## config.mk

```make
export PLATFORM = ihp-sg13g2
export DESIGN_NAME = seq_mul
export DESIGN_NICKNAME = d
export VERILOG_FILES = /design/src/rtl/seq_mul.sv
export SDC_FILE = /design/constraint.sdc
export NUM_CORES = 1
export LEC_CHECK = 0
export BUFFER_PORTS_ARGS = -buffer_cell sg13g2_buf_2
export CORE_ASPECT_RATIO = 1.75
export CORE_MARGIN = 25
export CORE_UTILIZATION = 50
export DETAILED_ROUTE_END_ITERATION = 8
export HOLD_SLACK_MARGIN = 0.02
export PLACE_DENSITY = 0.72
export SLEW_MARGIN = 20
export SYNTH_ARGS = -nofsm -noshare
export SYNTH_HDL_FRONTEND = slang
export SYNTH_SLANG_ARGS = --single-unit
```

## constraint.sdc

```tcl
create_clock -name clk -period 2.1 [get_ports clk]
set_input_delay 0 -clock clk [delete_from_list [all_inputs] [get_ports clk]]
set_output_delay 0 -clock clk [all_outputs]
set_load 0.02 [all_outputs]
```

## src/rtl/seq_mul.sv

```systemverilog
// Sequential shift-add multiplier: WIDTH x WIDTH -> 2*WIDTH product, unsigned or two's complement.
// Latency: result valid WIDTH+1 edges after the accept edge; one operation in flight at a time.
// Backpressure: holds the result in DONE until out_ready (or abort); in_ready is low while not IDLE.
//
// Ports:
//   clk, rst          clock (rising edge), asynchronous active-high reset
//   in_valid/in_ready operand handshake; a, b, signed_mode sampled on the accept edge
//   abort             synchronous cancel (drops an in-flight op or a pending result)
//   out_valid/out_ready result handshake; p holds the product, retained after consumption
//   busy              high while iterating or applying the sign
module seq_mul #(
    parameter int WIDTH = 8,
    localparam int CNT_W = $clog2(WIDTH + 1)
) (
    input  logic               clk,
    input  logic               rst,
    input  logic               in_valid,
    output logic               in_ready,
    input  logic [WIDTH-1:0]   a,
    input  logic [WIDTH-1:0]   b,
    input  logic               signed_mode,
    input  logic               abort,
    output logic               out_valid,
    input  logic               out_ready,
    output logic [2*WIDTH-1:0] p,
    output logic               busy
);

    localparam int PW = 2 * WIDTH;
    localparam logic [CNT_W-1:0] CNT_LAST = CNT_W'(WIDTH - 1);

    typedef enum logic [1:0] {
        IDLE = 2'd0,
        CALC = 2'd1,
        SIGN = 2'd2,
        DONE = 2'd3
    } state_t;

    state_t            state_q;
    logic [WIDTH-1:0]  mcand_q;
    logic [WIDTH-1:0]  mplier_q;
    logic [PW-1:0]     acc_q;
    logic              neg_q;
    logic [CNT_W-1:0]  cnt_q;
    logic [PW-1:0]     p_q;
    logic              out_valid_q;
    logic              busy_q;
    logic              in_ready_q;

    // Next-state helpers for the datapath
    logic [WIDTH-1:0]  a_mag_d;
    logic [WIDTH-1:0]  b_mag_d;
    logic              neg_d;
    logic [PW-1:0]     addend_d;
    logic [PW-1:0]     acc_d;
    logic [PW-1:0]     p_d;

    // Magnitudes: the most negative operand negates to 2^(WIDTH-1), which is
    // exactly representable as an unsigned WIDTH-bit value.
    always_comb begin
        a_mag_d = (signed_mode && a[WIDTH-1]) ? WIDTH'(-a) : a;
        b_mag_d = (signed_mode && b[WIDTH-1]) ? WIDTH'(-b) : b;
        neg_d   = signed_mode & (a[WIDTH-1] ^ b[WIDTH-1]);
    end

    // Partial product for the current multiplier bit, weighted by the iteration index.
    always_comb begin
        addend_d = {{WIDTH{1'b0}}, mcand_q} << cnt_q;
        acc_d    = mplier_q[0] ? (acc_q + addend_d) : acc_q;
        // Negating a zero accumulator yields zero, so no negative-zero case exists.
        p_d      = neg_q ? PW'(-acc_q) : acc_q;
    end

    always_ff @(posedge clk or posedge rst) begin
        if (rst) begin
            state_q     <= IDLE;
            mcand_q     <= '0;
            mplier_q    <= '0;
            acc_q       <= '0;
            neg_q       <= 1'b0;
            cnt_q       <= '0;
            p_q         <= '0;
            out_valid_q <= 1'b0;
            busy_q      <= 1'b0;
            in_ready_q  <= 1'b1;
        end else begin
            case (state_q)
                IDLE: begin
                    // abort blocks acceptance of operands presented on the same edge
                    if (in_valid && !abort) begin
                        mcand_q    <= a_mag_d;
                        mplier_q   <= b_mag_d;
                        neg_q      <= neg_d;
                        acc_q      <= '0;
                        cnt_q      <= '0;
                        busy_q     <= 1'b1;
                        in_ready_q <= 1'b0;
                        state_q    <= CALC;
                    end
                end
                CALC: begin
                    if (abort) begin
                        busy_q     <= 1'b0;
                        in_ready_q <= 1'b1;
                        state_q    <= IDLE;
                    end else begin
                        acc_q    <= acc_d;
                        mplier_q <= mplier_q >> 1;
                        cnt_q    <= cnt_q + CNT_W'(1);
                        if (cnt_q == CNT_LAST) begin
                            state_q <= SIGN;
                        end
                    end
                end
                SIGN: begin
                    busy_q <= 1'b0;
                    if (abort) begin
                        in_ready_q <= 1'b1;
                        state_q    <= IDLE;
                    end else begin
                        p_q         <= p_d;
                        out_valid_q <= 1'b1;
                        state_q     <= DONE;
                    end
                end
                DONE: begin
                    // abort here simply discards the pending result
                    if (out_ready || abort) begin
                        out_valid_q <= 1'b0;
                        in_ready_q  <= 1'b1;
                        state_q     <= IDLE;
                    end
                end
                default: begin
                    out_valid_q <= 1'b0;
                    busy_q      <= 1'b0;
                    in_ready_q  <= 1'b1;
                    state_q     <= IDLE;
                end
            endcase
        end
    end

    assign in_ready  = in_ready_q;
    assign out_valid = out_valid_q;
    assign p         = p_q;
    assign busy      = busy_q;

endmodule

```

## ihp-sg13g2_excerpts/config.mk

```make
# From ihp-sg13g2/config.mk (excerpt)
# A value set with ?= is a default, which the design's own settings replace.
export DONT_USE_CELLS += \
sg13g2_lgcp_1 \
sg13g2_sighold \
sg13g2_slgcp_1 \
sg13g2_dfrbp_2
export IO_PLACER_V ?= Metal2
export IO_PLACER_H ?= Metal3
export MIN_ROUTING_LAYER    ?= Metal2
export MAX_ROUTING_LAYER    ?= Metal5
```

## ihp-sg13g2_excerpts/tech.lef

```lef
# From ihp-sg13g2/lef/sg13g2_tech.lef (excerpt)
LAYER Metal1
  TYPE ROUTING ;
  DIRECTION HORIZONTAL ;
  PITCH 0.42 ;
  WIDTH 0.16 ;
END Metal1
LAYER Metal2
  TYPE ROUTING ;
  DIRECTION VERTICAL ;
  PITCH 0.48 ;
  WIDTH 0.20 ;
END Metal2
LAYER Metal3
  TYPE ROUTING ;
  DIRECTION HORIZONTAL ;
  PITCH 0.42 ;
  WIDTH 0.20 ;
END Metal3
LAYER Metal4
  TYPE ROUTING ;
  DIRECTION VERTICAL ;
  PITCH 0.48 ;
  WIDTH 0.20 ;
END Metal4
LAYER Metal5
  TYPE ROUTING ;
  DIRECTION HORIZONTAL ;
  PITCH 0.42 ;
  WIDTH 0.20 ;
END Metal5
# From ihp-sg13g2/lef/sg13g2_stdcell.lef (excerpt)
SITE CoreSite
  CLASS CORE ;
  SIZE 0.48 BY 3.78 ;
END CoreSite
```

## ihp-sg13g2_excerpts/setRC.tcl

```tcl
# From ihp-sg13g2/setRC.tcl (excerpt)
# Resistance in kohm and capacitance in pF, per um of wire. Final timing uses extracted values instead.
set_layer_rc -layer Metal2 -resistance 2.53519E-03 -capacitance 1.69121E-04
set_layer_rc -layer Metal3 -resistance 1.54329E-03 -capacitance 1.82832E-04
set_layer_rc -layer Metal4 -resistance 6.31424E-04 -capacitance 1.66454E-04
set_layer_rc -layer Metal5 -resistance 6.84051E-04 -capacitance 8.57431E-05
set_wire_rc -signal -resistance 2.07259E-03 -capacitance 1.73072E-04
set_wire_rc -clock -resistance 2.48603E-03 -capacitance 1.44812E-04
```

## ihp-sg13g2_excerpts/cells.lib

```liberty
/* Parts of the Liberty data used for synthesis and timing (excerpt, values as in the source). It
   holds, for a selection of cell families, the type with the most instances after synthesis (run
   1). It also covers part of the worst setup path after layout (run 1). Delay tables are given for
   some arcs of that path, cut to the rows and columns near its slews and loads. Where several
   tables fit an arc's edges, the slowest sets its delay; tables that set no delay on this path are
   left out. Further tables are examples, with their first few index points only. Other cells,
   attributes and tables are omitted. */
/* ihp-sg13g2/lib/sg13g2_stdcell_typ_1p20V_25C.lib */
library (sg13g2_stdcell_typ_1p20V_25C) {
  delay_model : table_lookup;
  capacitive_load_unit (1,pf);
  leakage_power_unit : "1pW";
  time_unit : "1ns";
  voltage_unit : "1V";
  nom_temperature : 25;
  nom_voltage : 1.2;
  operating_conditions (sg13g2_stdcell_typ_1p20V_25C) {
    process : 1;
    temperature : 25;
    voltage : 1.2;
  }
  power_lut_template (POWER_7x7ds1) {
    variable_1 : input_transition_time;
    variable_2 : total_output_net_capacitance;
  }
  lu_table_template (TIMING_DELAY_7x7ds1) {
    variable_1 : input_net_transition;
    variable_2 : total_output_net_capacitance;
  }
  power_lut_template (passive_POWER_7x1ds1) {
    variable_1 : input_transition_time;
  }
  cell (sg13g2_a21oi_1) {
    area : 9.072;
    cell_leakage_power : 114.477;
    pin (Y) {
      direction : "output";
      function : "!((A1*A2)+B1)";
      max_capacitance : 0.3;
    }
    pin (A1) {
      direction : "input";
      capacitance : 0.00301392;
      rise_capacitance : 0.00298592;
      fall_capacitance : 0.00304192;
    }
    pin (A2) {
      direction : "input";
      capacitance : 0.00304949;
      rise_capacitance : 0.00309582;
      fall_capacitance : 0.00300316;
    }
    pin (B1) {
      direction : "input";
      capacitance : 0.00287829;
      rise_capacitance : 0.0029488;
      fall_capacitance : 0.00280779;
    }
  }
  cell (sg13g2_a22oi_1) {
    area : 10.8486;
    pin (Y) {
      direction : "output";
      function : "!((A1*A2)+(B1*B2))";
      max_capacitance : 0.3;
      timing () {
        related_pin : "B1";
        timing_sense : negative_unate;
        timing_type : combinational;
        when : "(A1 * !A2)";
        cell_rise (TIMING_DELAY_7x7ds1) {
          index_1 ("0.0186, 0.0966");
          index_2 ("0.001, 0.0234, 0.039");
          values ( \
            "0.0570122, 0.189285, 0.279486", \
            "0.0875936, 0.225227, 0.315707" \
          );
        }
      }
    }
    pin (A1) {
      direction : "input";
      capacitance : 0.00310361;
      rise_capacitance : 0.00308057;
      fall_capacitance : 0.00312665;
    }
    pin (A2) {
      direction : "input";
      capacitance : 0.00309569;
      rise_capacitance : 0.00314706;
      fall_capacitance : 0.00304433;
    }
    pin (B1) {
      direction : "input";
      capacitance : 0.00303787;
      rise_capacitance : 0.00317505;
      fall_capacitance : 0.0029007;
    }
    pin (B2) {
      direction : "input";
      capacitance : 0.00301539;
      rise_capacitance : 0.00307879;
      fall_capacitance : 0.002952;
    }
  }
  cell (sg13g2_buf_2) {
    area : 9.072;
    pin (X) {
      direction : "output";
      function : "A";
      max_capacitance : 0.6;
      timing () {
        related_pin : "A";
        timing_sense : positive_unate;
        timing_type : combinational;
        cell_fall (TIMING_DELAY_7x7ds1) {
          index_1 ("0.0186, 0.0966");
          index_2 ("0.001, 0.0468");
          values ( \
            "0.0610477, 0.122568", \
            "0.0973287, 0.160149" \
          );
        }
      }
    }
    pin (A) {
      direction : "input";
      capacitance : 0.00261926;
      rise_capacitance : 0.002663;
      fall_capacitance : 0.00257552;
    }
  }
  cell (sg13g2_dfrbpq_1) {
    area : 48.9888;
    cell_leakage_power : 510.516;
    pin (Q) {
      direction : "output";
      function : "IQ";
      max_capacitance : 0.3;
    }
    pin (CLK) {
      direction : "input";
      capacitance : 0.00276968;
      rise_capacitance : 0.00296935;
      fall_capacitance : 0.00253673;
      internal_power () {
        rise_power (passive_POWER_7x1ds1) {
          index_1 ("0.0186, 0.0966, 0.174");
          values ( \
            "0.0110468, 0.0106605, 0.0106869" \
          );
        }
      }
    }
    pin (D) {
      direction : "input";
      capacitance : 0.00141962;
      rise_capacitance : 0.00140953;
      fall_capacitance : 0.00142972;
    }
    pin (RESET_B) {
      direction : "input";
      capacitance : 0.00508666;
      rise_capacitance : 0.00509659;
      fall_capacitance : 0.00507838;
    }
    ff (IQ,IQN) {
      clear : "RESET_B'";
      clocked_on : "CLK";
      next_state : "D";
    }
  }
  cell (sg13g2_mux4_1) {
    area : 38.1024;
    pin (X) {
      direction : "output";
      function : "(A0*(!S0*!S1))+(A1*(S0*!S1))+(A2*(!S0*S1))+(A3*(S0*S1))";
      max_capacitance : 0.3;
      timing () {
        related_pin : "S0";
        timing_sense : negative_unate;
        timing_type : combinational;
        when : "(A2 * !A3 * S1)";
        cell_fall (TIMING_DELAY_7x7ds1) {
          index_1 ("0.0186, 0.0966");
          index_2 ("0.001, 0.0234");
          values ( \
            "0.194835, 0.275779", \
            "0.234428, 0.315231" \
          );
        }
      }
    }
    pin (A0) {
      direction : "input";
      capacitance : 0.0027824;
      rise_capacitance : 0.00282588;
      fall_capacitance : 0.00273892;
    }
    pin (A1) {
      direction : "input";
      capacitance : 0.00275974;
      rise_capacitance : 0.00280055;
      fall_capacitance : 0.00271894;
    }
    pin (A2) {
      direction : "input";
      capacitance : 0.00278105;
      rise_capacitance : 0.0028228;
      fall_capacitance : 0.0027393;
    }
    pin (A3) {
      direction : "input";
      capacitance : 0.00284281;
      rise_capacitance : 0.00288339;
      fall_capacitance : 0.00280222;
    }
    pin (S0) {
      direction : "input";
      capacitance : 0.00824878;
      rise_capacitance : 0.00983066;
      fall_capacitance : 0.0066669;
    }
    pin (S1) {
      direction : "input";
      capacitance : 0.00501805;
      rise_capacitance : 0.0050733;
      fall_capacitance : 0.0049628;
    }
  }
  cell (sg13g2_nand2_1) {
    area : 7.2576;
    cell_leakage_power : 81.2456;
    pin (Y) {
      direction : "output";
      function : "!(A*B)";
      max_capacitance : 0.3;
    }
    pin (A) {
      direction : "input";
      capacitance : 0.00288593;
      rise_capacitance : 0.00292764;
      fall_capacitance : 0.00284422;
    }
    pin (B) {
      direction : "input";
      capacitance : 0.00297812;
      rise_capacitance : 0.00309603;
      fall_capacitance : 0.0028602;
    }
  }
  cell (sg13g2_nor2_1) {
    area : 7.2576;
    cell_leakage_power : 82.9235;
    pin (Y) {
      direction : "output";
      function : "!(A+B)";
      max_capacitance : 0.3;
    }
    pin (A) {
      direction : "input";
      capacitance : 0.00304068;
      rise_capacitance : 0.00301218;
      fall_capacitance : 0.00306918;
    }
    pin (B) {
      direction : "input";
      capacitance : 0.00291906;
      rise_capacitance : 0.00299277;
      fall_capacitance : 0.00284534;
    }
  }
  cell (sg13g2_nor3_2) {
    area : 16.3296;
    pin (Y) {
      direction : "output";
      function : "!(A+B+C)";
      max_capacitance : 0.6;
      timing () {
        related_pin : "C";
        timing_sense : negative_unate;
        timing_type : combinational;
        cell_fall (TIMING_DELAY_7x7ds1) {
          index_1 ("0.0186, 0.0966, 0.174, 0.3294");
          index_2 ("0.001, 0.0468, 0.078");
          values ( \
            "0.0219158, 0.0750388, 0.109612", \
            "0.0433905, 0.121461, 0.158881", \
            "0.0543906, 0.156197, 0.200116", \
            "0.0677191, 0.208145, 0.264289" \
          );
        }
      }
    }
    pin (A) {
      direction : "input";
      capacitance : 0.00575969;
      rise_capacitance : 0.00569391;
      fall_capacitance : 0.00582547;
    }
    pin (B) {
      direction : "input";
      capacitance : 0.0057518;
      rise_capacitance : 0.00575015;
      fall_capacitance : 0.00575344;
    }
    pin (C) {
      direction : "input";
      capacitance : 0.00557185;
      rise_capacitance : 0.00574315;
      fall_capacitance : 0.00540054;
    }
  }
  cell (sg13g2_o21ai_1) {
    area : 9.072;
    cell_leakage_power : 126.64;
    pin (Y) {
      direction : "output";
      function : "!((A1+A2)*B1)";
      max_capacitance : 0.3;
      timing () {
        related_pin : "B1";
        timing_sense : negative_unate;
        timing_type : combinational;
        when : "(!A1 * A2)";
        cell_rise (TIMING_DELAY_7x7ds1) {
          index_1 ("0.0186, 0.0966, 0.174");
          index_2 ("0.001, 0.0234");
          values ( \
            "0.0262113, 0.103863", \
            "0.049992, 0.147256", \
            "0.0625123, 0.18345" \
          );
        }
      }
      internal_power () {
        related_pin : "B1";
        rise_power (POWER_7x7ds1) {
          index_1 ("0.0186, 0.0966, 0.174");
          index_2 ("0.001, 0.0234, 0.039");
          values ( \
            "0.00172614, 0.00224959, 0.00224182", \
            "0.00156982, 0.00200902, 0.00204874", \
            "0.00172095, 0.00186158, 0.00200056" \
          );
        }
      }
    }
    pin (A1) {
      direction : "input";
      capacitance : 0.00337155;
      rise_capacitance : 0.00346418;
      fall_capacitance : 0.00327892;
    }
    pin (A2) {
      direction : "input";
      capacitance : 0.0033406;
      rise_capacitance : 0.00352754;
      fall_capacitance : 0.00315366;
    }
    pin (B1) {
      direction : "input";
      capacitance : 0.00320963;
      rise_capacitance : 0.00329962;
      fall_capacitance : 0.00311964;
    }
  }
  cell (sg13g2_or2_1) {
    area : 9.072;
    pin (X) {
      direction : "output";
      function : "(A+B)";
      max_capacitance : 0.3;
      timing () {
        related_pin : "A";
        timing_sense : positive_unate;
        timing_type : combinational;
        cell_rise (TIMING_DELAY_7x7ds1) {
          index_1 ("0.0966, 0.174");
          index_2 ("0.001, 0.0234");
          values ( \
            "0.0935304, 0.160028", \
            "0.117497, 0.184864" \
          );
        }
      }
    }
    pin (A) {
      direction : "input";
      capacitance : 0.00246875;
      rise_capacitance : 0.0024593;
      fall_capacitance : 0.00247819;
    }
    pin (B) {
      direction : "input";
      capacitance : 0.00229712;
      rise_capacitance : 0.00234896;
      fall_capacitance : 0.00224527;
    }
  }
  cell (sg13g2_xnor2_1) {
    area : 14.5152;
    pin (Y) {
      direction : "output";
      function : "!(A^B)";
      max_capacitance : 0.3;
      timing () {
        related_pin : "B";
        timing_sense : positive_unate;
        timing_type : combinational;
        when : "A";
        cell_fall (TIMING_DELAY_7x7ds1) {
          index_1 ("0.0186, 0.0966");
          index_2 ("0.001, 0.0234");
          values ( \
            "0.0719399, 0.16319", \
            "0.103958, 0.197621" \
          );
        }
      }
    }
    pin (A) {
      direction : "input";
      capacitance : 0.00562179;
      rise_capacitance : 0.00565498;
      fall_capacitance : 0.0055886;
    }
    pin (B) {
      direction : "input";
      capacitance : 0.00508831;
      rise_capacitance : 0.00510961;
      fall_capacitance : 0.00506701;
    }
  }
}
```

### Yosys cells after proc, flatten, opt, wreduce, memory -nomap -nowiden

Cells that the tools add are included.

* register bits: 58
* word-level logic and storage cells: 78
* memories kept: 0
* memory bits (read-only): 0
* input port bits: 22
* RAM bits: 0
* output and inout port bits: 19
* bits in latches: 0

* multiply operators: 0
* $add $sub $neg: 5
* eq/ne operators: 12
* multiplexer cells: 29
* bitwise gates (word level): 3
* shift operators: 1
* divide/modulo/power cells: 0
* magnitude comparators: 0
* reduce and logical (&&, ||, !) cells: 18

Operators by type and width (number)
* two-way mux 16 bit: 4
* two-way mux 8 bit: 4
* one-hot mux 16 bit (2 select lines): 1
* adder 16 bit: 1
* negation 16 bit: 1
* negation 8 bit: 2
* one-hot mux 8 bit (2 select lines): 1
* left shift 8 x 4 -> 16 bit: 1
* AND reduction 3 bit: 5
* inequality test 2 bit (second input constant): 6
* two-way mux 2 bit: 5
* two-way mux 4 bit: 2
* one-hot mux 2 bit (4 select lines): 1
* one-hot mux 4 bit (2 select lines): 1
* two-way mux 1 bit: 7
* one-hot mux 1 bit (3 select lines): 2
* adder 4 x 1 -> 4 bit (second input constant): 1
* equality test 2 bit (second input constant): 2
* equality test 4 x 3 -> 1 bit (second input constant): 1
* AND reduction 2 bit: 2
* AND reduction 4 bit: 1
* nonzero test 2 bit: 2
* logical AND 1 bit: 3
* inequality test 3 bit (second input constant): 1
* 11 further kinds: 11

### Depth between registers and ports, before layout

Gate-level depths: netlist (run 1).

* depth after elaboration: 5
* gate-level depth with buffers: 16
* gate-level depth less buffers: 12

### Least setup slack after synthesis (run 1)

OpenSTA, ideal clock, no wires.

* path type: reg2reg
* start: register cnt_q[0]
* end: register acc_q[14]
* cell stages (with the launch flop): 17
* setup time: 0.127 ns
* arrival time: 1.870 ns
* clock period less this slack: 1.996 ns
* path slack: 0.104 ns
* path through: dfrbpq_1 > buf_16 > buf_16 > nor2b_1 > a221oi_1 > nor4_2 > or3_1 > buf_4 > nand4_1 > a22oi_1 > or3_1 > buf_4 > a21oi_2 > a21o_1 > a21oi_2 > mux2_1 > a22oi_1

* longest elaborated chain between the ends: 5

Ends and longest elaborated chain
* start: declaration: line 44 `logic [CNT_W-1:0] cnt_q;`
* start signal: assignment: line 109 `cnt_q <= cnt_q + CNT_W'(1);`
* left shift 8 x 4 -> 16 bit: line 68 `addend_d = {{WIDTH{1'b0}}, mcand_q} << cnt_q;`
* adder 16 bit: line 69 `acc_d = mplier_q[0] ? (acc_q + addend_d) : acc_q;`
* two-way mux 16 bit: line 69
* two-way mux 16 bit: line 102 `if (abort) begin`
* one-hot mux 16 bit (2 select lines): line 87 `case (state_q)`
* end signal: assignment: line 79 `acc_q <= '0;`
* end signal: assignment: line 94 `acc_q <= '0;`
* end signal: assignment: line 107 `acc_q <= acc_d;`
* end: declaration: line 42 `logic [PW-1:0] acc_q;`

No other way between the ends. The select of a mux whose other input is x is not followed.
A chain may end at the register's enable or synchronous reset.

### Worst setup path in the final report (run 1)

* start: register cnt_q[0]
* end: register acc_q[15]

The elaborated chain is that of the path after synthesis.

### Cells and area after synthesis (run 1), for the excerpt's cell types

Cells by type
* o21ai_1: number 63, total area 571.5 um2
* nand2_1: number 62, total area 450.0 um2
* dfrbpq_1: number 58, total area 2841.4 um2
* nor2_1: number 54, total area 391.9 um2
* a21oi_1: number 35, total area 317.5 um2
* xnor2_1: number 32, total area 464.5 um2
* a22oi_1: number 20, total area 217.0 um2
* or2_1: number 5, total area 45.4 um2
* mux4_1: number 4, total area 152.4 um2
* buf_2: number 3, total area 27.2 um2
* nor3_2: number 2, total area 32.7 um2
* types not in the excerpt (28): number 222, total area 2512.9 um2
* all cells: number 560, total area 8024.3 um2

### Worst setup path after layout (run 1), arc by arc

Extracted parasitics: loads include the wires, and delays are computed at the effective capacitance, not at the whole load.

* path type: reg2reg
* clock arrival at the launching flip-flop: 0.2871 ns

Arc by arc
* dfrbpq_2: timing arc CLK->Q, edges rise->rise, input wire delay 0.0000 ns, input transition 0.0259 ns, fanout 3, load capacitance 0.0170 pF, arc delay 0.1960 ns, output arrival 0.4831 ns
* buf_8: timing arc A->X, edges rise->rise, input wire delay 0.0002 ns, input transition 0.0472 ns, fanout 8, load capacitance 0.0530 pF, arc delay 0.0900 ns, output arrival 0.5733 ns
* mux4_1: timing arc S0->X, edges rise->fall, input wire delay 0.0002 ns, input transition 0.0392 ns, fanout 1, load capacitance 0.0036 pF, arc delay 0.2145 ns, output arrival 0.7880 ns
* a22oi_1: timing arc B1->Y, edges fall->rise, input wire delay 0.0000 ns, input transition 0.0396 ns, fanout 2, load capacitance 0.0077 pF, arc delay 0.1050 ns, output arrival 0.8930 ns
* or2_1: timing arc A->X, edges rise->rise, input wire delay 0.0001 ns, input transition 0.1066 ns, fanout 2, load capacitance 0.0097 pF, arc delay 0.1224 ns, output arrival 1.0156 ns
* a221oi_1: timing arc A2->Y, edges rise->fall, input wire delay 0.0001 ns, input transition 0.0507 ns, fanout 1, load capacitance 0.0054 pF, arc delay 0.0887 ns, output arrival 1.1044 ns
* buf_2: timing arc A->X, edges fall->fall, input wire delay 0.0001 ns, input transition 0.0864 ns, fanout 2, load capacitance 0.0164 pF, arc delay 0.1136 ns, output arrival 1.2180 ns
* nor4_2: timing arc B->Y, edges fall->rise, input wire delay 0.0003 ns, input transition 0.0386 ns, fanout 3, load capacitance 0.0117 pF, arc delay 0.1771 ns, output arrival 1.3953 ns
* a22oi_1: timing arc A2->Y, edges rise->fall, input wire delay 0.0001 ns, input transition 0.1578 ns, fanout 2, load capacitance 0.0102 pF, arc delay 0.1406 ns, output arrival 1.5360 ns
* or3_1: timing arc A->X, edges fall->fall, input wire delay 0.0001 ns, input transition 0.0944 ns, fanout 4, load capacitance 0.0204 pF, arc delay 0.2237 ns, output arrival 1.7598 ns
* a221oi_1: timing arc A2->Y, edges fall->rise, input wire delay 0.0004 ns, input transition 0.0892 ns, fanout 1, load capacitance 0.0085 pF, arc delay 0.2130 ns, output arrival 1.9732 ns
* nor3_2: timing arc C->Y, edges rise->fall, input wire delay 0.0001 ns, input transition 0.1698 ns, fanout 1, load capacitance 0.0064 pF, arc delay 0.0657 ns, output arrival 2.0390 ns
* xnor2_1: timing arc B->Y, edges fall->fall, input wire delay 0.0001 ns, input transition 0.0494 ns, fanout 2, load capacitance 0.0085 pF, arc delay 0.1153 ns, output arrival 2.1544 ns
* nand3b_1: timing arc A_N->Y, edges fall->fall, input wire delay 0.0001 ns, input transition 0.0772 ns, fanout 1, load capacitance 0.0039 pF, arc delay 0.1176 ns, output arrival 2.2720 ns
* o21ai_1: timing arc B1->Y, edges fall->rise, input wire delay 0.0000 ns, input transition 0.0658 ns, fanout 1, load capacitance 0.0022 pF, arc delay 0.0455 ns, output arrival 2.3175 ns

* arrival time: 2.3175 ns
* required time: 2.2724 ns
* path slack: -0.0451 ns

==> flow_metrics.env, run 1 <==
export IMPL_fp_dieH_um=217.6
export IMPL_ys_flop_type="dfrbpq_1"
export IMPL_netlist_instances=560
export IMPL_status="finished, violations left"
export IMPL_rsz0062_at_grt="yes"
export IMPL_fillers=803
export IMPL_tap_cells=0
export IMPL_p_leak_nw=435.8
export IMPL_grt_max_degree=17
export IMPL_r2r_start="cnt_q[0]"
export IMPL_detail_route_vias_per_cell=6.283
export IMPL_holdCritPathClass="input pin to flip-flop"
export IMPL_syn_area_um2=8025
export IMPL_start_util_pct=51.95
export IMPL_dieArea_um2=31720
export IMPL_required_ns=2.27
export IMPL_crit_fanout=8
export IMPL_cts_buffers=17
export IMPL_nets=693
export IMPL_crit_type="flip-flop to flip-flop"
export IMPL_ys_ff_latch=58
export IMPL_ys_seq_area_share_pct=35.41
export IMPL_clock_sinks=58
export IMPL_ant_nets=0
export IMPL_die_w_um=145.8
export IMPL_grt_pass1_wl_mm=24.94
export IMPL_synth_warnings=1
export IMPL_cts_tree="built"
export IMPL_power_mw=4.406
export IMPL_r2r_setup_slack_ns=-0.05
export IMPL_dr_wl_metal3_mm=5.324
export IMPL_clkPwrFrac_pct=35.6
export IMPL_drv_fanout=1
export IMPL_drtPass1Iterations=5
export IMPL_r2r_end="acc_q[15]"
export IMPL_fin_cells=675
export IMPL_cts_max_path_buffers=2
export IMPL_start_kind="flip-flop"
export IMPL_cts_root_buffer="buf_8"
export IMPL_synth_top_area_share_pct=35.41
export IMPL_antenna_found_initial=0
export IMPL_routed_wl_mm=15.63
export IMPL_wl_metal2_mm=8.728
export IMPL_synthTopCellsByArea="dfrbpq_1, o21ai_1, xnor2_1"
export IMPL_cp_arrival_ns=2.32
export IMPL_timing_final_crit_share_pct=102.1
export IMPL_synth_top_cell_by_area="dfrbpq_1"
export IMPL_hold_violations=0
export IMPL_reg2reg_depth=14
export IMPL_clock_latency_ns=0.30
export IMPL_p_switching_mw=1.094
export IMPL_combPwrFrac_pct=23.7
export IMPL_ioPinCount=41
export IMPL_slew_headroom_pct=86.49
export IMPL_end_kind="flip-flop"
export IMPL_finalSetupViolations=3
export IMPL_post_synth_cell_area_avg_um2=14.33
export IMPL_drc=0
export IMPL_synthDistinctLibCells=39
export IMPL_vias=4241
export IMPL_routedWlPerCell_um=23.16
export IMPL_rows=43
export IMPL_drive_gt1_share_pct=13.33
export IMPL_tightestPinTransition_ns=0.3388
export IMPL_seq_power_share_pct=40.7
export IMPL_dp_hpwl_mm=12.25
export IMPL_min_path_cells=3
export IMPL_placed_cells=627
export IMPL_hp_start="b[0]"
export IMPL_vdd_drop_max_mv=5.501
export IMPL_finalSetupTns_ns=-0.1010
export IMPL_hold_path_end="mplier_q[0]"
export IMPL_drt_iter0_drc=336
export IMPL_gp_congestion=0.5082
export IMPL_wl_metal4_mm=1.563
export IMPL_skew_ns=0.01697
export IMPL_clk_pin_slew_ns=0.03
export IMPL_grt_overflow=0
export IMPL_numPortBuffers=40
export IMPL_place_ws_ns=-0.07644
export IMPL_p_int_mw=3.311
export IMPL_fin_crit_ns=2.145
export IMPL_fmax_ghz=0.4662
export IMPL_violations="max-fanout violations, negative setup slack"
export IMPL_syn_nets=582
export IMPL_p_per_area_nw_per_um2=462.0
export IMPL_grt_pass1_vias=3933
export IMPL_grtUsageTotal_pct=6.946
export IMPL_synthToLayoutAreaGrowth_pct=18.83
export IMPL_h_tree_depth=4
export IMPL_core_um2=15450
export IMPL_finalMaxSlewViolations=0
export IMPL_max_cap_violations=0
export IMPL_worst_slack_ns=-0.04510
export IMPL_antenna_cells=0
export IMPL_switching_share_pct=24.83
==> worst max path at each step <==
stage / from / endpoint / depth (start not counted)
floorplan: cnt_q[0] / acc_q[14] / 16
global placement: cnt_q[0] / acc_q[14] / 14
detailed placement: cnt_q[0] / acc_q[14] / 14
CTS: cnt_q[0] / acc_q[12] / 14
global route: cnt_q[0] / acc_q[15] / 14
finish: cnt_q[0] / acc_q[15] / 14
==> cell usage in the layout (no fill, tap or decap), drive strengths merged <==
cell           n
a22oi         20
mux2          26
nor2          55
buf          140
nand3         12
or3            4
nand3b         5
nor2b         19
and4           1
inv           37
or2            5
dlygate4sd3   18
nand2         63
nand4          4
mux4           4
dfrbpq        58
nand2b        12
nor3          13
xor2           7
nor4           6
and2          14
a221oi         6
xnor2         32
o21ai         63
a21oi         40
and3           4
a21o           7
==> power by group through the flow <==
stage | Sequential [mW] | Combinational, mW | Clock (mW)
global placement | 1.80 | 0.953 | 0
detailed placement | 1.80 | 0.982 | 0
CTS | 1.79 | 1.01 | 1.60
global route | 1.81 | 1.15 | 1.64
floorplan | 1.75 | 0.859 | 0
finish | 1.79 | 1.04 | 1.57
==> stage by stage <==
step | instance area [um^2] | util (%) | hold WS, ns
2_1_floorplan | 8025 | - | 0.1051
3_3_place_gp | 8384 | 54.28 | 0.1926
3_5_place_dp | 8384 | 54.28 | 0.1980
4_1_cts | 9488 | 61.42 | 0.02045
5_1_grt | 9536 | 61.73 | 0.03426
6_report | 9536 | 61.73 | 0.03008
==> registers in the layout (all words and copies together), names as in the netlist <==
| name | flops |
|---|---|
| busy | 1 |
| neg_q | 1 |
| mcand_q | 8 |
| out_valid | 1 |
| acc_q | 16 |
| cnt_q | 4 |
| p | 16 |
| state_q | 2 |
| mplier_q | 8 |
| in_ready | 1 |
==> metal layers <==
metal	share of wire, %	global-route usage (%)	vias to the layer above
Metal5	0.090	0	-
Metal4	10	0.7575	8
Metal3	34	8.245	191
Metal2	56	20.32	1873
Metal1	-	-	2169
==> Yosys cell counts, types with 4 or more instances <==
| library cell | number |
|---|---|
| a21oi_2 | 5 |
| nand3b_1 | 5 |
| buf_1 | 28 |
| nand3_1 | 12 |
| nand4_1 | 4 |
| nor3_1 | 11 |
| mux2_1 | 21 |
| nand2_1 | 62 |
| xnor2_1 | 32 |
| and2_1 | 14 |
| a22oi_1 | 20 |
| buf_4 | 14 |
| or2_1 | 5 |
| xor2_1 | 7 |
| o21ai_1 | 63 |
| nand2b_1 | 12 |
| a21oi_1 | 35 |
| inv_1 | 31 |
| mux4_1 | 4 |
| a221oi_1 | 6 |
| nor2_1 | 54 |
| mux2_2 | 5 |
| dfrbpq_1 | 58 |
| nor2b_1 | 17 |
| a21o_1 | 7 |
==> critical path, stage by stage (launching register included) <==
cell      delay (ns)
dfrbpq_2        0.20
buf_8           0.09
mux4_1          0.21
a22oi_1         0.11
or2_1           0.12
a221oi_1        0.09
buf_2           0.11
nor4_2          0.18
a22oi_1         0.14
or3_1           0.22
a221oi_1        0.21
nor3_2          0.07
xnor2_1         0.12
nand3b_1        0.12
o21ai_1         0.05
==> cells by family (layout without fill, tap and decap cells) <==
kind of cell,after synthesis,count (layout),synth area share [%]
simple gates,217,217,23.54
xor+xnor,39,39,7.055
mux,30,30,7.891
buf+inv,80,195,9.225
compound gates,136,136,16.88
flops,58,58,35.41
==> timing repair <==
| action | CTS | global route |
|---|---|---|
| resized for setup | 4 | 6 |
| pin swaps | 6 | 9 |
| hold buffers | 18 | 0 |
| setup buffers | 2 | 5 |
| hold endpoints to repair | 19 | 0 |
| endpoints found under the setup margin | 4 | 6 |
==> area by class of cell <==
type	count	area [um^2]	area share, %
Clock buffer	17	749.3	7.858
Inverter	31	168.7	1.769
Multi-Input combinational cell	422	4453	46.69
Timing Repair Buffer	141	1288	13.51
Sequential cell	58	2845	29.83
Clock inverter	6	32.66	0.3425
Power figures use the tool's default switching activity.
==> run 2, diff against run 1 <==
- CORE_ASPECT_RATIO: 1.75 -> 0.8
- CTS_CLUSTER_SIZE: not set -> 6
==> flow_metrics.env, run 2 (synthesized netlist as in run 1, its figures left out) <==
export IMPL_fp_dieH_um=163.3
export IMPL_hold_ws_ns=0.04416
export IMPL_layout_common_cells="buf_1, o21ai_1, nand2_1"
export IMPL_finalMaxSlewViolations=0
export IMPL_drive_gt1_share_pct=14.33
export IMPL_finalSetupViolations=5
export IMPL_routedWlPerCell_um=24.49
export IMPL_ant_nets=0
export IMPL_p_leak_nw=433.3
export IMPL_finalSetupTns_ns=-0.2888
export IMPL_status="finished, violations left"
export IMPL_post_route_util_pct=62.68
export IMPL_die_w_um=191.6
export IMPL_cts_root_buffer="buf_8"
export IMPL_place_ws_ns=-0.1151
export IMPL_antenna_cells=0
export IMPL_numPortBuffers=40
export IMPL_core_um2=15470
export IMPL_clock_sinks=58
export IMPL_drt_iter0_drc=307
export IMPL_rows=29
export IMPL_start_util_pct=51.88
export IMPL_wl_metal2_mm=8.940
export IMPL_grt_pass1_vias=4324
export IMPL_required_ns=2.26
export IMPL_tap_cells=0
export IMPL_wl_metal4_um=855
export IMPL_max_cap_violations=0
export IMPL_vias=4344
export IMPL_final_common_cell="buf_1"
export IMPL_holdCritPathClass="input pin to flip-flop"
export IMPL_placed_cells=634
export IMPL_ioPinCount=41
export IMPL_cp_arrival_ns=2.36
export IMPL_skew_ns=0.02109
export IMPL_fin_crit_ns=2.198
export IMPL_worst_slack_ns=-0.09822
export IMPL_tightestPinTransition_ns=0.3369
export IMPL_dieArea_um2=31300
export IMPL_dr_wl_metal3_mm=7.126
export IMPL_rsz0062_at_grt="yes"
export IMPL_detail_route_vias_per_cell=6.287
export IMPL_antenna_found_initial=0
export IMPL_routed_wl_mm=16.92
export IMPL_power_mw=4.514
export IMPL_start_kind="flip-flop"
export IMPL_p_per_area_nw_per_um2=465.5
export IMPL_clk_pin_slew_ns=0.03
export IMPL_nets=709
export IMPL_drc=0
export IMPL_timing_final_crit_share_pct=104.7
export IMPL_crit_fanout=4
export IMPL_cts_tree="built"
export IMPL_cts_max_path_buffers=2
export IMPL_cts_buffers=17
export IMPL_synthToLayoutAreaGrowth_pct=20.82
export IMPL_crit_type="flip-flop to flip-flop"
export IMPL_place_area_um2=8435
export IMPL_grtUsageTotal_pct=7.545
export IMPL_violations="max-fanout violations, negative setup slack"
export IMPL_h_tree_depth=4
export IMPL_hold_violations=0
export IMPL_fin_cells=691
export IMPL_drv_fanout=1
export IMPL_grt_pass1_wl_mm=27.56
export IMPL_drtPass1Iterations=5
export IMPL_dp_hpwl_mm=12.67
export IMPL_end_kind="flip-flop"
export IMPL_vdd_drop_max_mv=7.508
export IMPL_clock_latency_ns=0.30
export IMPL_slew_headroom_pct=86.56
export IMPL_final_area_um2=9696
export IMPL_fmax_ghz=0.4549
export IMPL_gp_congestion=0.4906
export IMPL_grt_max_degree=17
export IMPL_grt_overflow=0
[run 2: cell count changes in the layout (fill, tap and decap cells not counted), sizes merged]
cell	change
buf	+16
[run 2: what timing repair did]
action                                  in CTS  in global routing
pin swaps                                   18                 16
endpoints found under the hold margin       19                  0
setup buffers                               11                  5
resized for setup                           10                  3
endpoints found under the setup margin       4                  8
hold buffers                                18                  0
[run 2: layer usage]
layer,track usage (%),part of all wire (%)
Metal5,0,0
Metal4,0.3313,5.1
Metal3,11.46,42
Metal2,19.33,53
[run 2: worst max-delay path: stages, from the launching register on]
cell	delay, ns
dfrbpq_2	0.22
buf_1	0.10
mux2_2	0.20
a22oi_1	0.14
a21o_1	0.14
a221oi_1	0.11
nor4_2	0.21
a22oi_1	0.15
or3_2	0.25
a221oi_1	0.23
nor3_2	0.07
xnor2_1	0.11
nand3b_1	0.12
o21ai_1	0.05
[run 2: area by class of cell]
class | count | area, um^2
Fill cell | 787 | 5773
Multi-Input combinational cell | 422 | 4458
Sequential cell | 58 | 2847
Timing Repair Buffer | 157 | 1441
Clock buffer | 17 | 749.3
Inverter | 31 | 168.7
Clock inverter | 6 | 32.66
[run 2: final timing paths]
check / start / endpoint / slack, ns / depth (start not counted)
max: cnt_q[0] / acc_q[15] / -0.1 / 13
min: b[0] / mplier_q[0] / 0.04 / 3
max reg2reg: cnt_q[0] / acc_q[15] / -0.1 / 13
min reg2reg: mplier_q[3] / mplier_q[3] / 0.29 / 2
max in group asynchronous: rst / mcand_q[6] / 1.12 / 6
min in group asynchronous: rst / p[13] / 0.38 / 3
[run 2: where the power goes]
part / internal, mW / switching, mW / total (mW)
logic: 0.519 / 0.610 / 1.13
clock network: 1.15 / 0.440 / 1.59
registers: 1.69 / 0.112 / 1.80
==> run 3, diff against run 2 <==
- PLACE_DENSITY: 0.72 -> 0.69
- clock period: 2.1 -> 2.3 ns (I/O delays scaled with it)
==> flow_metrics.env, run 3 (synthesized netlist as in run 1, its figures left out) <==
export IMPL_status="finished, violations left"
export IMPL_violations="max-fanout violations"
export IMPL_required_ns=2.48
export IMPL_clock_sinks=58
export IMPL_vdd_drop_max_mv=5.454
export IMPL_min_path_cells=5
export IMPL_final_area_um2=9384
export IMPL_start_util_pct=51.88
export IMPL_crit_fanout=7
export IMPL_p_leak_nw=453.2
export IMPL_place_ws_ns=-0.02740
export IMPL_finalMaxSlewViolations=0
export IMPL_fin_crit_ns=2.205
export IMPL_cts_max_path_buffers=2
export IMPL_timing_final_crit_share_pct=95.86
export IMPL_layout_common_cells="o21ai_1, nand2_1, dfrbpq_1"
export IMPL_crit_type="flip-flop to flip-flop"
export IMPL_antenna_found_initial=0
export IMPL_grtUsageTotal_pct=6.871
export IMPL_cts_buffers=17
export IMPL_numPortBuffers=40
export IMPL_antenna_cells=0
export IMPL_wl_metal4_um=791
export IMPL_start_kind="flip-flop"
export IMPL_clk_pin_slew_ns=0.03
export IMPL_end_kind="flip-flop"
export IMPL_hold_path_end="mplier_q[3]"
export IMPL_max_cap_violations=0
export IMPL_final_common_cell="o21ai_1"
export IMPL_rows=29
export IMPL_vias=4159
export IMPL_dp_hpwl_mm=11.72
export IMPL_worst_slack_ns=0.09526
export IMPL_routed_wl_mm=15.75
export IMPL_grt_pass1_vias=4112
export IMPL_grt_overflow=0
export IMPL_cts_root_buffer="buf_8"
export IMPL_drc=0
export IMPL_tap_cells=0
export IMPL_tightestPinTransition_ns=0.3362
export IMPL_place_area_um2=8176
export IMPL_holdCritPathClass="input pin to flip-flop"
export IMPL_core_um2=15470
export IMPL_dieArea_um2=31300
export IMPL_drive_gt1_share_pct=13.63
export IMPL_post_route_util_pct=60.66
export IMPL_detail_route_vias_per_cell=6.369
export IMPL_clock_latency_ns=0.30
export IMPL_slew_headroom_pct=86.59
export IMPL_hp_start="b[3]"
export IMPL_rsz0062_at_grt="yes"
export IMPL_power_mw=4.018
export IMPL_grt_pass1_wl_mm=25.19
export IMPL_r2r_end="acc_q[12]"
export IMPL_drv_fanout=1
export IMPL_grt_max_degree=17
export IMPL_routedWlPerCell_um=24.11
export IMPL_cts_tree="built"
export IMPL_dr_wl_metal3_mm=6.810
export IMPL_fp_dieH_um=163.3
export IMPL_cp_arrival_ns=2.38
export IMPL_finalSetupViolations=0
export IMPL_drtPass1Iterations=4
export IMPL_skew_ns=0.02088
export IMPL_h_tree_depth=4
export IMPL_hold_violations=0
export IMPL_gp_congestion=0.4757
export IMPL_fmax_ghz=0.4536
export IMPL_wl_metal2_mm=8.105
export IMPL_synthToLayoutAreaGrowth_pct=16.93
export IMPL_r2r_setup_slack_ns=0.1
export IMPL_reg2reg_depth=14
export IMPL_ant_nets=0
export IMPL_p_per_area_nw_per_um2=428.2
export IMPL_die_w_um=191.6
export IMPL_nets=671
export IMPL_drt_iter0_drc=267
export IMPL_ioPinCount=41
export IMPL_finalSetupTns_ns=0
export IMPL_r2r_start="cnt_q[0]"
[run 3: what timing repair did]
item                                    in CTS  in global routing
hold buffers                                17                  0
pin swaps                                    0                 12
endpoints found under the setup margin       4                  4
hold endpoints to repair                    16                  0
setup buffers                                0                 13
gates resized for setup                      4                  8
[run 3: cell type report]
cell class / count / area, um^2
inverter: 31 / 168.7
clock inverter: 6 / 32.66
fill: 784 / 6086
clock buffer: 17 / 749.3
multi-input combinational: 422 / 4451
timing repair buffer: 119 / 1138
sequential: 58 / 2845
[run 3: worst max-delay path by stage]
stage	from	to	slack (ns)	cells past startpoint
2_1_floorplan	cnt_q[0]	acc_q[14]	0.30	16
3_3_place_gp	cnt_q[0]	acc_q[12]	0.10	13
5_1_grt	cnt_q[0]	acc_q[15]	-0.07	13
4_1_cts	cnt_q[2]	acc_q[15]	0.02	13
3_5_place_dp	cnt_q[0]	acc_q[12]	-0.03	13
6_report	cnt_q[0]	acc_q[12]	0.1	14
[run 3: worst max-delay path, cell delays in order, from the launching register on]
cell	delay [ns]
dfrbpq_2	0.26
buf_8	0.12
mux2_2	0.20
a22oi_1	0.18
a21oi_1	0.15
or2_1	0.18
nand4_1	0.07
a22oi_1	0.08
buf_1	0.10
nor4_2	0.15
o21ai_1	0.09
a21oi_1	0.11
xor2_1	0.14
mux2_1	0.18
a21o_1	0.11
[run 3: routing by layer]
metal	GRT usage, %	part of all wire [%]	vias up
Metal1	-	-	2122
Metal2	17.07	51	1875
Metal3	11.00	43	158
Metal4	0.1008	5.0	4
Metal5	0	0.23	-
[run 3: power by group]
part / switching [mW] / internal, mW
clock network: 0.396 / 1.05
registers: 0.106 / 1.54
logic: 0.514 / 0.416
[run 3: through the flow]
| step | cells | hold slack, ns |
|---|---|---|
| after floorplan | 560 | 0.1051 |
| after global placement | 600 | 0.1497 |
| after detailed placement | 600 | 0.1493 |
| after CTS | 640 | 0.02160 |
| after global routing | 653 | 0.05570 |
| final | 653 | 0.04414 |
